File: src/rtl/aabb_leaf_scheduler_if.sv
// rtl/aabb_leaf_scheduler_if.sv - request, primitive-memory, hit-unit and result signals of the leaf scheduler
//
// Groups every non-clock signal of aabb_leaf_scheduler.
//   req_*  : leaf request from the BVH traversal unit (valid/ready)
//   mem_*  : primitive memory read strobe and address
//   hu_*   : hit-unit result for the read issued in the previous cycle
//   res_*  : leaf result back to the traversal unit (valid/ready)
// Modports:
//   slave  : the scheduler itself
//   master : the surrounding traversal unit, memory and hit datapath
interface aabb_leaf_scheduler_if #(
  parameter int IDX_W = 10,
  parameter int CNT_W = 5,
  parameter int T_W   = 32,
  parameter int VI_W  = 16
);
  logic             req_valid;
  logic             req_ready;
  logic             req_any_hit;
  logic [IDX_W-1:0] req_base;
  logic [CNT_W-1:0] req_count;
  logic             mem_rd_en;
  logic [IDX_W-1:0] mem_rd_addr;
  logic             hu_hit;
  logic [T_W-1:0]   hu_t;
  logic [VI_W-1:0]  hu_vi;
  logic             res_valid;
  logic             res_ready;
  logic             res_hit;
  logic [T_W-1:0]   res_t;
  logic [VI_W-1:0]  res_vi;

  modport slave (
    input  req_valid, req_any_hit, req_base, req_count,
    output req_ready,
    output mem_rd_en, mem_rd_addr,
    input  hu_hit, hu_t, hu_vi,
    output res_valid, res_hit, res_t, res_vi,
    input  res_ready
  );

  modport master (
    output req_valid, req_any_hit, req_base, req_count,
    input  req_ready,
    input  mem_rd_en, mem_rd_addr,
    output hu_hit, hu_t, hu_vi,
    input  res_valid, res_hit, res_t, res_vi,
    output res_ready
  );
endinterface

File: src/rtl/aabb_leaf_scheduler.sv
// rtl/aabb_leaf_scheduler.sv - sequences the shared AABB-hit datapath over one BVH leaf
//
// Accepts a leaf (base address, primitive count, any-hit flag), issues one
// primitive read per cycle, evaluates the hit-unit answer one cycle later,
// keeps the closest hit (or stops at the first one in any-hit mode) and
// returns it over a valid/ready handshake.
// Ports:
//   clk    : clock
//   resetn : asynchronous active-low reset
//   bus    : aabb_leaf_scheduler_if.slave (req_*, mem_*, hu_*, res_*)
module aabb_leaf_scheduler #(
  parameter int IDX_W = 10,
  parameter int CNT_W = 5,
  parameter int T_W   = 32,
  parameter int VI_W  = 16
) (
  input  logic                      clk,
  input  logic                      resetn,
  aabb_leaf_scheduler_if.slave      bus
);

  typedef enum logic [1:0] {
    S_IDLE,
    S_ISSUE,
    S_DRAIN,
    S_DONE
  } state_t;

  state_t           state;
  state_t           state_nxt;

  logic             any_hit_q;
  logic [IDX_W-1:0] addr;
  logic [CNT_W-1:0] remaining;
  logic             pend;        // a read was issued last cycle; hu_* belongs to it
  logic             best_valid;
  logic [T_W-1:0]   best_t;
  logic [VI_W-1:0]  best_vi;

  logic             accept;
  logic             eval;
  logic             better;
  logic             stop;

  always_ff @(posedge clk or negedge resetn) begin
    if (!resetn) begin
      state <= S_IDLE;
    end else begin
      state <= state_nxt;
    end
  end

  always_comb begin
    accept    = 1'b0;
    eval      = 1'b0;
    better    = 1'b0;
    stop      = 1'b0;
    state_nxt = state;

    accept = (state == S_IDLE) && bus.req_valid;
    eval   = pend && ((state == S_ISSUE) || (state == S_DRAIN));
    // Strict less-than: on equal distance the earlier primitive is kept.
    better = bus.hu_hit && (!best_valid || ($signed(bus.hu_t) < $signed(best_t)));
    // In any-hit mode the first evaluated hit ends the leaf; the read issued
    // in the same cycle is simply never evaluated.
    stop   = eval && any_hit_q && bus.hu_hit;

    unique case (state)
      S_IDLE: begin
        if (accept) begin
          state_nxt = (bus.req_count == '0) ? S_DONE : S_ISSUE;
        end
      end
      S_ISSUE: begin
        if (stop) begin
          state_nxt = S_DONE;
        end else if (remaining == CNT_W'(1)) begin
          state_nxt = S_DRAIN;
        end
      end
      S_DRAIN: begin
        state_nxt = S_DONE;
      end
      S_DONE: begin
        if (bus.res_ready) begin
          state_nxt = S_IDLE;
        end
      end
      default: begin
        state_nxt = S_IDLE;
      end
    endcase
  end

  always_ff @(posedge clk or negedge resetn) begin
    if (!resetn) begin
      any_hit_q  <= 1'b0;
      addr       <= '0;
      remaining  <= '0;
      pend       <= 1'b0;
      best_valid <= 1'b0;
      best_t     <= '0;
      best_vi    <= '0;
    end else begin
      if (accept) begin
        any_hit_q  <= bus.req_any_hit;
        addr       <= bus.req_base;
        remaining  <= bus.req_count;
        best_valid <= 1'b0;
      end
      if (state == S_ISSUE) begin
        addr      <= addr + 1'b1;   // wraps modulo 2^IDX_W
        remaining <= remaining - 1'b1;
      end
      // A read issued this cycle is only worth evaluating if we stay busy.
      pend <= (state == S_ISSUE) && (state_nxt != S_DONE);
      if (eval && better) begin
        best_valid <= 1'b1;
        best_t     <= bus.hu_t;
        best_vi    <= bus.hu_vi;
      end
    end
  end

  always_comb begin
    bus.req_ready   = (state == S_IDLE);
    bus.mem_rd_en   = (state == S_ISSUE);
    bus.mem_rd_addr = (state == S_ISSUE) ? addr : '0;
    bus.res_valid   = (state == S_DONE);
    bus.res_hit     = (state == S_DONE) && best_valid;
    bus.res_t       = ((state == S_DONE) && best_valid) ? best_t : '0;
    bus.res_vi      = ((state == S_DONE) && best_valid) ? best_vi : '0;
  end

endmodule

File: src/flat_wrapper.sv
// flat-port wrapper written by rule: the top's interface ports become plain ports
module aabb_leaf_scheduler_flat 
#(
  parameter int IDX_W = 10,
  parameter int CNT_W = 5,
  parameter int T_W   = 32,
  parameter int VI_W  = 16
)
  (clk, resetn, bus_req_valid, bus_req_any_hit, bus_req_base, bus_req_count, bus_req_ready, bus_mem_rd_en, bus_mem_rd_addr, bus_hu_hit, bus_hu_t, bus_hu_vi, bus_res_valid, bus_res_hit, bus_res_t, bus_res_vi, bus_res_ready);
  aabb_leaf_scheduler_if #(.IDX_W(IDX_W), .CNT_W(CNT_W), .T_W(T_W), .VI_W(VI_W)) bus_i ();
  input  logic clk;
  input  logic resetn;
  input wire logic [$bits(bus_i.req_valid)-1:0] bus_req_valid;
  input wire logic [$bits(bus_i.req_any_hit)-1:0] bus_req_any_hit;
  input wire logic [$bits(bus_i.req_base)-1:0] bus_req_base;
  input wire logic [$bits(bus_i.req_count)-1:0] bus_req_count;
  output wire logic [$bits(bus_i.req_ready)-1:0] bus_req_ready;
  output wire logic [$bits(bus_i.mem_rd_en)-1:0] bus_mem_rd_en;
  output wire logic [$bits(bus_i.mem_rd_addr)-1:0] bus_mem_rd_addr;
  input wire logic [$bits(bus_i.hu_hit)-1:0] bus_hu_hit;
  input wire logic [$bits(bus_i.hu_t)-1:0] bus_hu_t;
  input wire logic [$bits(bus_i.hu_vi)-1:0] bus_hu_vi;
  output wire logic [$bits(bus_i.res_valid)-1:0] bus_res_valid;
  output wire logic [$bits(bus_i.res_hit)-1:0] bus_res_hit;
  output wire logic [$bits(bus_i.res_t)-1:0] bus_res_t;
  output wire logic [$bits(bus_i.res_vi)-1:0] bus_res_vi;
  input wire logic [$bits(bus_i.res_ready)-1:0] bus_res_ready;
  assign bus_i.req_valid = bus_req_valid;
  assign bus_i.req_any_hit = bus_req_any_hit;
  assign bus_i.req_base = bus_req_base;
  assign bus_i.req_count = bus_req_count;
  assign bus_req_ready = bus_i.req_ready;
  assign bus_mem_rd_en = bus_i.mem_rd_en;
  assign bus_mem_rd_addr = bus_i.mem_rd_addr;
  assign bus_i.hu_hit = bus_hu_hit;
  assign bus_i.hu_t = bus_hu_t;
  assign bus_i.hu_vi = bus_hu_vi;
  assign bus_res_valid = bus_i.res_valid;
  assign bus_res_hit = bus_i.res_hit;
  assign bus_res_t = bus_i.res_t;
  assign bus_res_vi = bus_i.res_vi;
  assign bus_i.res_ready = bus_res_ready;
  aabb_leaf_scheduler #(.IDX_W(IDX_W), .CNT_W(CNT_W), .T_W(T_W), .VI_W(VI_W)) u_core (.clk(clk), .resetn(resetn), .bus(bus_i));
endmodule
File: config.mk
export PLATFORM = asap7
export DESIGN_NAME = aabb_leaf_scheduler_flat
export DESIGN_NICKNAME = d
export VERILOG_FILES = /design/src/rtl/aabb_leaf_scheduler_if.sv /design/src/rtl/aabb_leaf_scheduler.sv /design/src/flat_wrapper.sv
export SDC_FILE = /design/constraint.sdc
export NUM_CORES = 1
export LEC_CHECK = 0
export ABC_AREA = 1
export BUFFER_PORTS_ARGS = -buffer_cell BUFx4_ASAP7_75t_R
export CORE_ASPECT_RATIO = 0.8
export CORE_MARGIN = 1.5
export CORE_UTILIZATION = 32
export CORNER = BC
export DETAILED_ROUTE_END_ITERATION = 12
export SYNTH_ARGS = -nofsm -noshare
export SYNTH_HDL_FRONTEND = slang
export SYNTH_SLANG_ARGS = --single-unit
export TNS_END_PERCENT = 100
File: constraint.sdc
# times in ps, capacitances in fF
create_clock -name clk -period 340 [get_ports clk]
set_clock_uncertainty 10 [all_clocks]
set_input_delay 68 -clock clk [delete_from_list [all_inputs] [get_ports clk]]
set_output_delay 68 -clock clk [all_outputs]
set_load 2 [all_outputs]
== After elaboration in Yosys (flattened, before gate mapping) ==
Index checks and enable logic that the tools add are counted.
Cells by class
  reduce and logical (&&, ||, !) cells: 15
  mux-type cells: 15
  eq/ne operators: 5
  magnitude comparators: 1
  bitwise gates (word level): 0
  shifts and indexed selects: 0
  add/subtract/negate cells: 2
  divide/modulo/power cells: 0
  multiply operators: 0
Operators by type and width (count)
  $lt 32x32->1: 1
  $mux 32: 1
  $mux 10: 3
  $mux 16: 1
  $add 10x1->10 const B: 1
  $mux 2: 5
  $mux 5: 2
  $logic_and 1x1->1: 8
  $pmux 2 s4: 1
  $eq 5x1->1 const B: 1
  $logic_not 5->1: 1
  $sub 5x1->5 const B: 1
  $eq 2x2->1 const B: 2
  $reduce_bool 2->1: 2
  $eq 2x1->1 const B: 1
  $logic_not 2->1: 1
  $logic_or 1x1->1: 2
  $mux 1: 2
  $ne 2x2->1 const B: 1
  $logic_not 1->1: 1
Word-level totals
  flip-flop bits (word level): 68
  latch bits: 0
  RAM bits: 0
  ROM bits: 0
  input port bits: 69
  memories: 0
  logic and storage cells: 46

== Logic depth before layout (Yosys ltp) ==
Gate-level depths: netlist of the first run.
  word-level depth: 9
  gate-level depth with buffers: 13
  gate-level depth less buffers: 11

== Least setup slack after synthesis of the first run ==
Ideal clock, no wire load.
  kind: in2reg
  start point: in bus_hu_t[14]
  end point: reg u_core.best_t[30]
  stages on the path: 12
  library setup time: 15.0 ps
  setup slack: 79.7 ps
  required time: 315.0 ps
  arrival time: 235.3 ps
  buffers on the path: 3
  cells stage by stage: BUFx3 -> XOR2x2 -> NAND2x1 -> NOR2x1 -> AOI21x1 -> INVx1 -> OAI21x1 -> AOI21x1 -> BUFx4f -> BUFx6f -> OAI21x1 -> NAND2x1
Between the ends
  word-level cells in the longest chain between the ends: 4
Ends and longest elaborated chain
  from (decl): line flat_wrapper.sv:21  | input wire logic [$bits(bus_i.hu_t)-1:0] bus_hu_t;
  $lt 32x32->1: line aabb_leaf_scheduler.sv:63  | better = bus.hu_hit && (!best_valid || ($signed(bus.hu_t) < $signed(best_t)));
  $logic_or 1x1->1: line aabb_leaf_scheduler.sv:63
  $logic_and 1x1->1: line aabb_leaf_scheduler.sv:63
  $logic_and 1x1->1: line aabb_leaf_scheduler.sv:117  | if (eval && better) begin
  to (signal assigned): line aabb_leaf_scheduler.sv:119  | best_t <= bus.hu_t;
  to (decl): line aabb_leaf_scheduler.sv:37  | logic [T_W-1:0] best_t;
No other way between the ends.
A chain may end at the register's enable or synchronous reset.

== Worst setup path after layout of the first run ==
  start point: reg u_core.state[1]
  end point: out bus_res_vi[15]
Between the ends
  word-level cells in the longest chain between the ends: 3
Ends and longest elaborated chain
  from (decl): line aabb_leaf_scheduler.sv:29  | state_t state;
  from (signal assigned): line aabb_leaf_scheduler.sv:49  | state <= state_nxt;
  $eq 2x2->1: line aabb_leaf_scheduler.sv:132  | bus.res_vi = ((state == S_DONE) && best_valid) ? best_vi : '0;
  $logic_and 1x1->1: line aabb_leaf_scheduler.sv:132
  $mux 16: line aabb_leaf_scheduler.sv:132
  to (decl): line flat_wrapper.sv:26  | output wire logic [$bits(bus_i.res_vi)-1:0] bus_res_vi;
No other way between the ends.

==> metrics.txt, run 1 <==
clock tree from TritonCTS=done; max capacitance violation total=0; floorplan die area=365 µm²; cell area after technology mapping=83.0 µm²; WP data required=262 ps; layout cell share with drive strength beyond 1=28.6%; highest net fanout along the worst path=50; CTS root buf=BUFx4; Iter 0 DRT Violations=74; clk sink count=68; number of non-filler instances in the completed layout=937; Finished Cell Area=102 µm²; maximum count of clock buffers along a single path=2; cell type with the largest total area after synthesis=DFFASRHQNx1; Period minus WS final=317 ps; leakage power figure=57.3 nW; upper clock frequency limit=3150 MHz; CP Launch Type=register; run status=complete, no violations; worst min-delay path category=primary input to register; IO Port Bufs=130; sort of element at the end of the critical path=primary output; Avg Inst Size Synth=0.128 µm²; Power Dens Cells=22900 nW/µm²; final cycle utilization of the critical path=93.2%; clock buffer count from CTS=9; RD Place Congestion=0.553; Antenna Diode Count=0; Cell variety after synth=34; H-tree levels=3; drt via density=6.47; Final Hold Fails=0; number of global-route vias before repair=5756; Routed WL per cell=2.06 µm; final max-slew violation count=0; number of nets with antenna violations after routing=0; number of I/O pins=131; relative slew slack=56.0%; setup tns final=0 ps; kind of critical path=register to primary output; Die Span Y=17.4 µm; Pre-Repair DR Iteration Count=3; worst voltage drop across the vdd grid=5.66 mV; number of nets in the final layout=898; DRC violations left=0; final wirelength=1930 µm; wire length of the first global-routing pass=3020 µm; part of the Yosys area used for sequential elements=31.1%; WP data arrival=239 ps; detailed-placement wirelength estimate=1410 µm; ranking of synthesized cells by area=DFFASRHQNx1 (31%), NAND2x1 (9.9%), NAND3x1 (9.3%); Cell Area, Placed=100 µm²; post-CTS clock slew at the launch and capture registers of the worst setup and hold paths=17 ps; post-cts hold buffer count=0; gr ovfl total=0; number of cells produced by synthesis=649; initial core utilization=32.9%; Tightest Pin Transition=141 ps; maximum number of pins on one net before global-route repair=69; flip-flop and latch count after synthesis=68; width of the chip=21.0 µm; Layout area overhead=23.1%; post-CTS setup buffer count=0; setup repair after global routing missed its margin=false; final hold slack=28.5 ps; DP Cell Count=922; floorplan core area=252 µm²; total number of vias=6060; share of Yosys cell area claimed by the top area cell type=31.1%; FP Rows=52; GRT Resource Usage Total=6.46%; yosys synthesis warning count=1; total setup violations reported at the end of the flow=0; latest clock arrival within the worst-skew pair=48 ps; post_cts resized=0
path summary, 6_finish.rpt:
check	startpoint	to	cells past startpoint	slack [ps]
setup / recovery	u_core.state[1]	bus_res_vi[15]	5	23
hold / removal	bus_req_any_hit	u_core.any_hit_q	2	29
setup reg to reg	u_core.best_t[30]	u_core.best_t[8]	10	76
hold reg to reg	u_core.addr[2]	u_core.addr[2]	1	30
max in group asynchronous	resetn	u_core.best_t[15]	1	252
min in group asynchronous	resetn	u_core.remaining[0]	1	33
routing by layer:
metal	part of all wire [%]	wire length, µm	up-vias	GRT usage [%]
M5	4.8	92	0	2.19
M2	43	829	3322	15.6
M1	-	-	2383	-
M7	0	0	-	0
M6	0	0	0	0
M3	41	796	275	10.8
M4	11	210	80	3.45
kinds of logic after synthesis:
kind of cell,after synthesis,synth area share [%]
AND/OR/NAND/NOR,284,34.4
buffers and inverters,128,8.72
AO/OA/AOI/OAI,121,16.7
flip-flops,68,31.1
XOR/XNOR,46,8.89
adder cells (fa/ha/maj),1,0.158
other,1,0.0527
registers in the layout (all words and copies together) (netlist names):
signal and count:
u_core.addr 10, u_core.any_hit_q 1, u_core.best_t 32, u_core.best_valid 1
u_core.best_vi 16, u_core.pend 1, u_core.remaining 5, u_core.state 2
critical path, stage by stage, from the launching register on:
cell	delay, ps
DFFASRHQNx1	40
BUFx3	24
NOR2x1	13
BUFx3	45
AND3x1	34
BUFx4	21
layout by cell type, fill, tap and decap left out:
cell and instances:
INVx5 1, AO21x1 15, NAND2x1 94, AOI221x1 1
INVx1 86, OAI21x1 66, AO32x1 7, NOR2x2 1
AOI21x1 17, OR4x2 1, NAND3x1 48, BUFx6f 5
OA211x2 1, BUFx12 2, AND3x1 64, INVx2 1
OAI22x1 2, BUFx3 8, OA21x2 6, DFFASRHQNx1 68
XOR2x2 22, AO221x1 4, AO22x1 1, AND2x2 16
BUFx4 139, OR2x2 6, XNOR2x2 24, OR3x1 1
AOI22x1 1, MAJx2 1, INVx3 1, OR5x1 1
TIEHIx1 68, OR4x1 1, BUFx8 2, NAND2x2 1
NOR2x1 50
cell usage after synthesis (all sizes together):
cell and number:
OAI22 2, NAND2 95, OAI21 66, DFFASRHQN 68, AO32 7, XNOR2 24, XOR2 22, NOR2 51
AO22 1, INV 87, MAJ 1, AOI221 1, TIEHI 1, AOI22 1, OA21 6, AO221 4
OR4 2, OR2 6, NAND3 48, AO21 15, OR5 1, OA211 1, OR3 1, AND2 16
BUF 41, AND3 64, AOI21 17
area by class of cell:
class                   instances  area (µm²)
fillers                      1338         150
clock inverters                 2       0.175
well taps                     104        3.03
flip-flops and latches         68        25.8
multi-input cells             452        49.9
repair buffers                143        14.7
clock buffers                  13        1.74
inverters                      87        3.82
tie cells                      68        2.97
power breakdown:
group          switching [mW]  total [mW]  internal (mW)  leakage, nW
combinational           0.825        1.46          0.630         48.0
sequential              0.141       0.641          0.500         7.75
clock                   0.114       0.247          0.133         1.58
total                    1.08        2.34           1.26         57.3
metrics by stage:
step / setup slack (ps) / utilization [%] / power, mW
floorplan: 79.7 / - / 1.89
global placement: 55.1 / 39.7 / 2.11
detailed placement: 51.3 / 39.7 / 2.11
CTS: 25.0 / 40.5 / 2.36
global route: 10.5 / 40.5 / 2.44
finish: 23.0 / 40.5 / 2.34
Note: power is estimated with default switching activity, not from simulation.
==> inputs of run 2 (changes only) <==
Settings changed: ABC_AREA 1 to 0.
==> run 2 against run 1 <==
Critical path depth shrank 1. Flip-flop and latch count is the same. Critical path type unchanged. Register-to-register slack lost 20 ps. Core utilization grew 2.2 points. Maximum frequency grew 3.1%. Largest power group unchanged.
==> metrics.txt, run 2 <==
routed length on M4=211 µm (+0.48%); max capacitance violation total=0 (unchanged); number of cells produced by synthesis=486 (-25%); run status=complete, no violations; post-cts hold buffer count=0 (unchanged); initial core utilization=32.9% (+0.076 points); most common cell in the netlist=INVx1; Worst R2R Setup Slack=56 ps (-20 ps); flip-flop and latch count after synthesis=68 (unchanged); Final Hold Fails=0 (unchanged); DRT M2 WL=679 µm (-18%); wire length of the first global-routing pass=2630 µm (-13%); final cycle utilization of the critical path=90.4% (-2.8 points); longest individual stage delay on the worst path=66 ps (+22 ps); Tightest Pin Transition=142 ps (+1.17 ps); setup slack after placement=31.2 ps (-20.0 ps); critical-path cell list=INVx1 -> NAND2x1 -> INVx1 -> BUFx4; most repeated library cell on the critical path=INVx1; Routed WL per cell=2.20 µm (+7.0%); cell area after technology mapping=65.0 µm² (-22%); M3 routed wirelength=722 µm (-9.3%); final wirelength=1700 µm (-12%); cell depth of the worst min-delay path=3 (+1); final max-slew violation count=0 (unchanged); share of Yosys cell area claimed by the top area cell type=39.7% (+8.6 points); most frequent cells in the layout=BUFx4 (139), INVx1 (74), DFFASRHQNx1 (68), TIEHIx1 (68), OA211x2 (59); latest clock arrival within the worst-skew pair=47 ps (about the same); IO Port Bufs=130 (unchanged); cell type with the largest total area after synthesis=DFFASRHQNx1; maximum number of pins on one net before global-route repair=69 (unchanged); gr ovfl total=0 (unchanged); commonest cells in the synthesized netlist=INVx1 (74), DFFASRHQNx1 (68), OA211x2 (59); Cell variety after synth=36 (+5.9%); DRC violations left=0 (unchanged); number of cell instances on the worst register-to-register path=8 (-2); post_cts resized=0 (unchanged); utilization after layout=42.6% (+2.2 points); setup repair after global routing missed its margin=false; CTS root buf=BUFx4; FF+latch area=25.8 µm² (unchanged); Avg Inst Size Synth=0.134 µm² (+4.5%); clock tree from TritonCTS=done; post-CTS setup buffer count=0 (unchanged); layout cell share with drive strength beyond 1=41.0% (+12 points); Pre-Repair DR Iteration Count=4 (+1); kind of critical path=register to primary output; floorplan die area=298 µm² (-18%); GRT Resource Usage Total=6.81% (+0.34 points); yosys synthesis warning count=1 (unchanged); Cell Area, Placed=82.4 µm² (-18%); setup tns final=0 ps (unchanged); RR Startpoint=u_core.best_t[14]; most instantiated flip-flop cell in the synthesis netlist=DFFASRHQNx1; Finished Cell Area=84.0 µm² (-18%); Largest register FFs=32 (unchanged); number of global-route vias before repair=4977 (-14%); Antenna Diode Count=0 (unchanged); Iter 0 DRT Violations=154 (+110%); Layout area overhead=29.4%; clk sink count=68 (unchanged); cell family with most CP delay=buffers and inverters; terminating pin of the worst hold path=u_core.addr[5]; post-CTS clock slew at the launch and capture registers of the worst setup and hold paths=16 ps (about the same); startpoint of the tightest hold check path=bus_req_base[5]; detailed-placement wirelength estimate=1240 µm (-12%); width of the chip=18.9 µm (-9.9%); maximum count of clock buffers along a single path=2 (unchanged); Largest regs=u_core.best_t x32, u_core.best_vi x16, u_core.addr x10; number of nets with antenna violations after routing=0 (unchanged); area of the multi-input gates=33.2 µm² (-34%); smallest setup slack after layout=32.6 ps (+9.54 ps); total number of vias=5408 (-11%); part of the Yosys area used for sequential elements=39.7% (+8.6 points); RD Place Congestion=0.545 (-1.5%); sort of element at the end of the critical path=primary output; Die Span Y=15.7 µm (-9.5%); relative slew slack=55.6% (-0.37 points); clock buffer count from CTS=9 (unchanged); buffers and inverters on the worst path=3 (unchanged); Power Dens Cells=22700 nW/µm² (-0.86%); highest net fanout along the worst path=21 (-58%); worst voltage drop across the vdd grid=5.11 mV (-9.8%); number of nets in the final layout=744 (-17%); drt via density=7.02 (+8.6%); H-tree levels=3 (unchanged); CP Launch Type=register; Fillers=1029 (-23%); floorplan core area=197 µm² (-22%); most common cell after layout, fill and taps aside=BUFx4; WP data required=262 ps (about the same); worst min-delay path category=primary input to register; register bank with the most flops=u_core.best_t; endpoint of the most critical register-to-register path=u_core.best_t[8]; number of I/O pins=131 (unchanged); total setup violations reported at the end of the flow=0 (unchanged); Period minus WS final=307 ps (-9.54 ps); upper clock frequency limit=3250 MHz (+3.1%); ranking of synthesized cells by area=DFFASRHQNx1 (40%), OA211x2 (11%), NOR2x1 (7.5%); FP Rows=46 (-12%); fraction of registers with async set/reset=100% (unchanged); leakage power figure=43.9 nW (-23%); start point of the critical path=u_core.state[0]; cell at the slowest stage of the critical path=DFFASRHQNx1; WP data arrival=229 ps (-10 ps)
[run 2: cell count changes after synthesis, moves of 13 or more]
cell	previous run	this run
XNOR2x2	24	1
AND3x1	64	15
INVx1	87	74
AO21x1	15	52
OA211x2	1	59
OAI21x1	66	3
NAND3x1	48	0
AO21x2	0	20
NAND2x1	94	7
[run 2: power breakdown]
| group | total (mW) | switching, mW | leakage (nW) | internal [mW] |
|---|---|---|---|---|
| registers | 0.672 | 0.176 | 7.72 | 0.496 |
| clock network | 0.220 | 0.106 | 1.31 | 0.114 |
| logic | 1.02 | 0.478 | 34.8 | 0.541 |
[run 2: metrics by stage]
step           power [mW]  hold slack [ps]  instances
6_report             1.91             28.6        770
4_1_cts              1.92             27.0        770
3_5_place_dp         1.70             35.6        756
3_3_place_gp         1.69             35.7        756
2_1_floorplan        1.50             33.5        553
5_1_grt              1.98             24.7        770
[run 2: layout make-up]
class | count | area share (%)
clock buffer | 13 | 1.87
clock inverter | 1 | 0.0867
inverter | 74 | 3.85
multi-input combinational | 310 | 39.5
sequential | 68 | 30.7
tap | 92 | 3.19
tie | 68 | 3.54
timing repair buffer | 144 | 17.3
[run 2: worst max-delay path by stage]
stage | end | slack (ps) | cells after the start
global route | bus_mem_rd_en | 23 | 4
floorplan | u_core.best_t[23] | 56 | 9
CTS | bus_mem_rd_en | 32 | 4
finish | bus_mem_rd_en | 33 | 4
detailed placement | u_core.best_vi[1] | 31 | 9
global placement | u_core.best_vi[1] | 35 | 9
[run 2: cells by family after synthesis]
family,after synthesis,share of synthesized area [%]
compound gates,179,30.7
xor+xnor,17,4.24
fa+ha+maj,1,0.202
buf+inv,107,9.20
flops,68,39.7
other cells,1,0.0673
simple gates,113,15.9
[run 2: routing by layer]
| metal | global-route usage, % | vias to the layer above | share of wire [%] |
|---|---|---|---|
| M1 | - | 1997 | - |
| M2 | 16.2 | 2915 | 40 |
| M3 | 11.8 | 427 | 43 |
| M4 | 3.38 | 67 | 12 |
| M5 | 2.12 | 2 | 4.9 |
| M6 | 0 | 0 | 0 |
| M7 | 0 | - | 0 |
[run 2: tightest hold or removal path, stage by stage]
cell and delay [ps]:
BUFx4 16, OAI22x1 8, NOR2x1 7
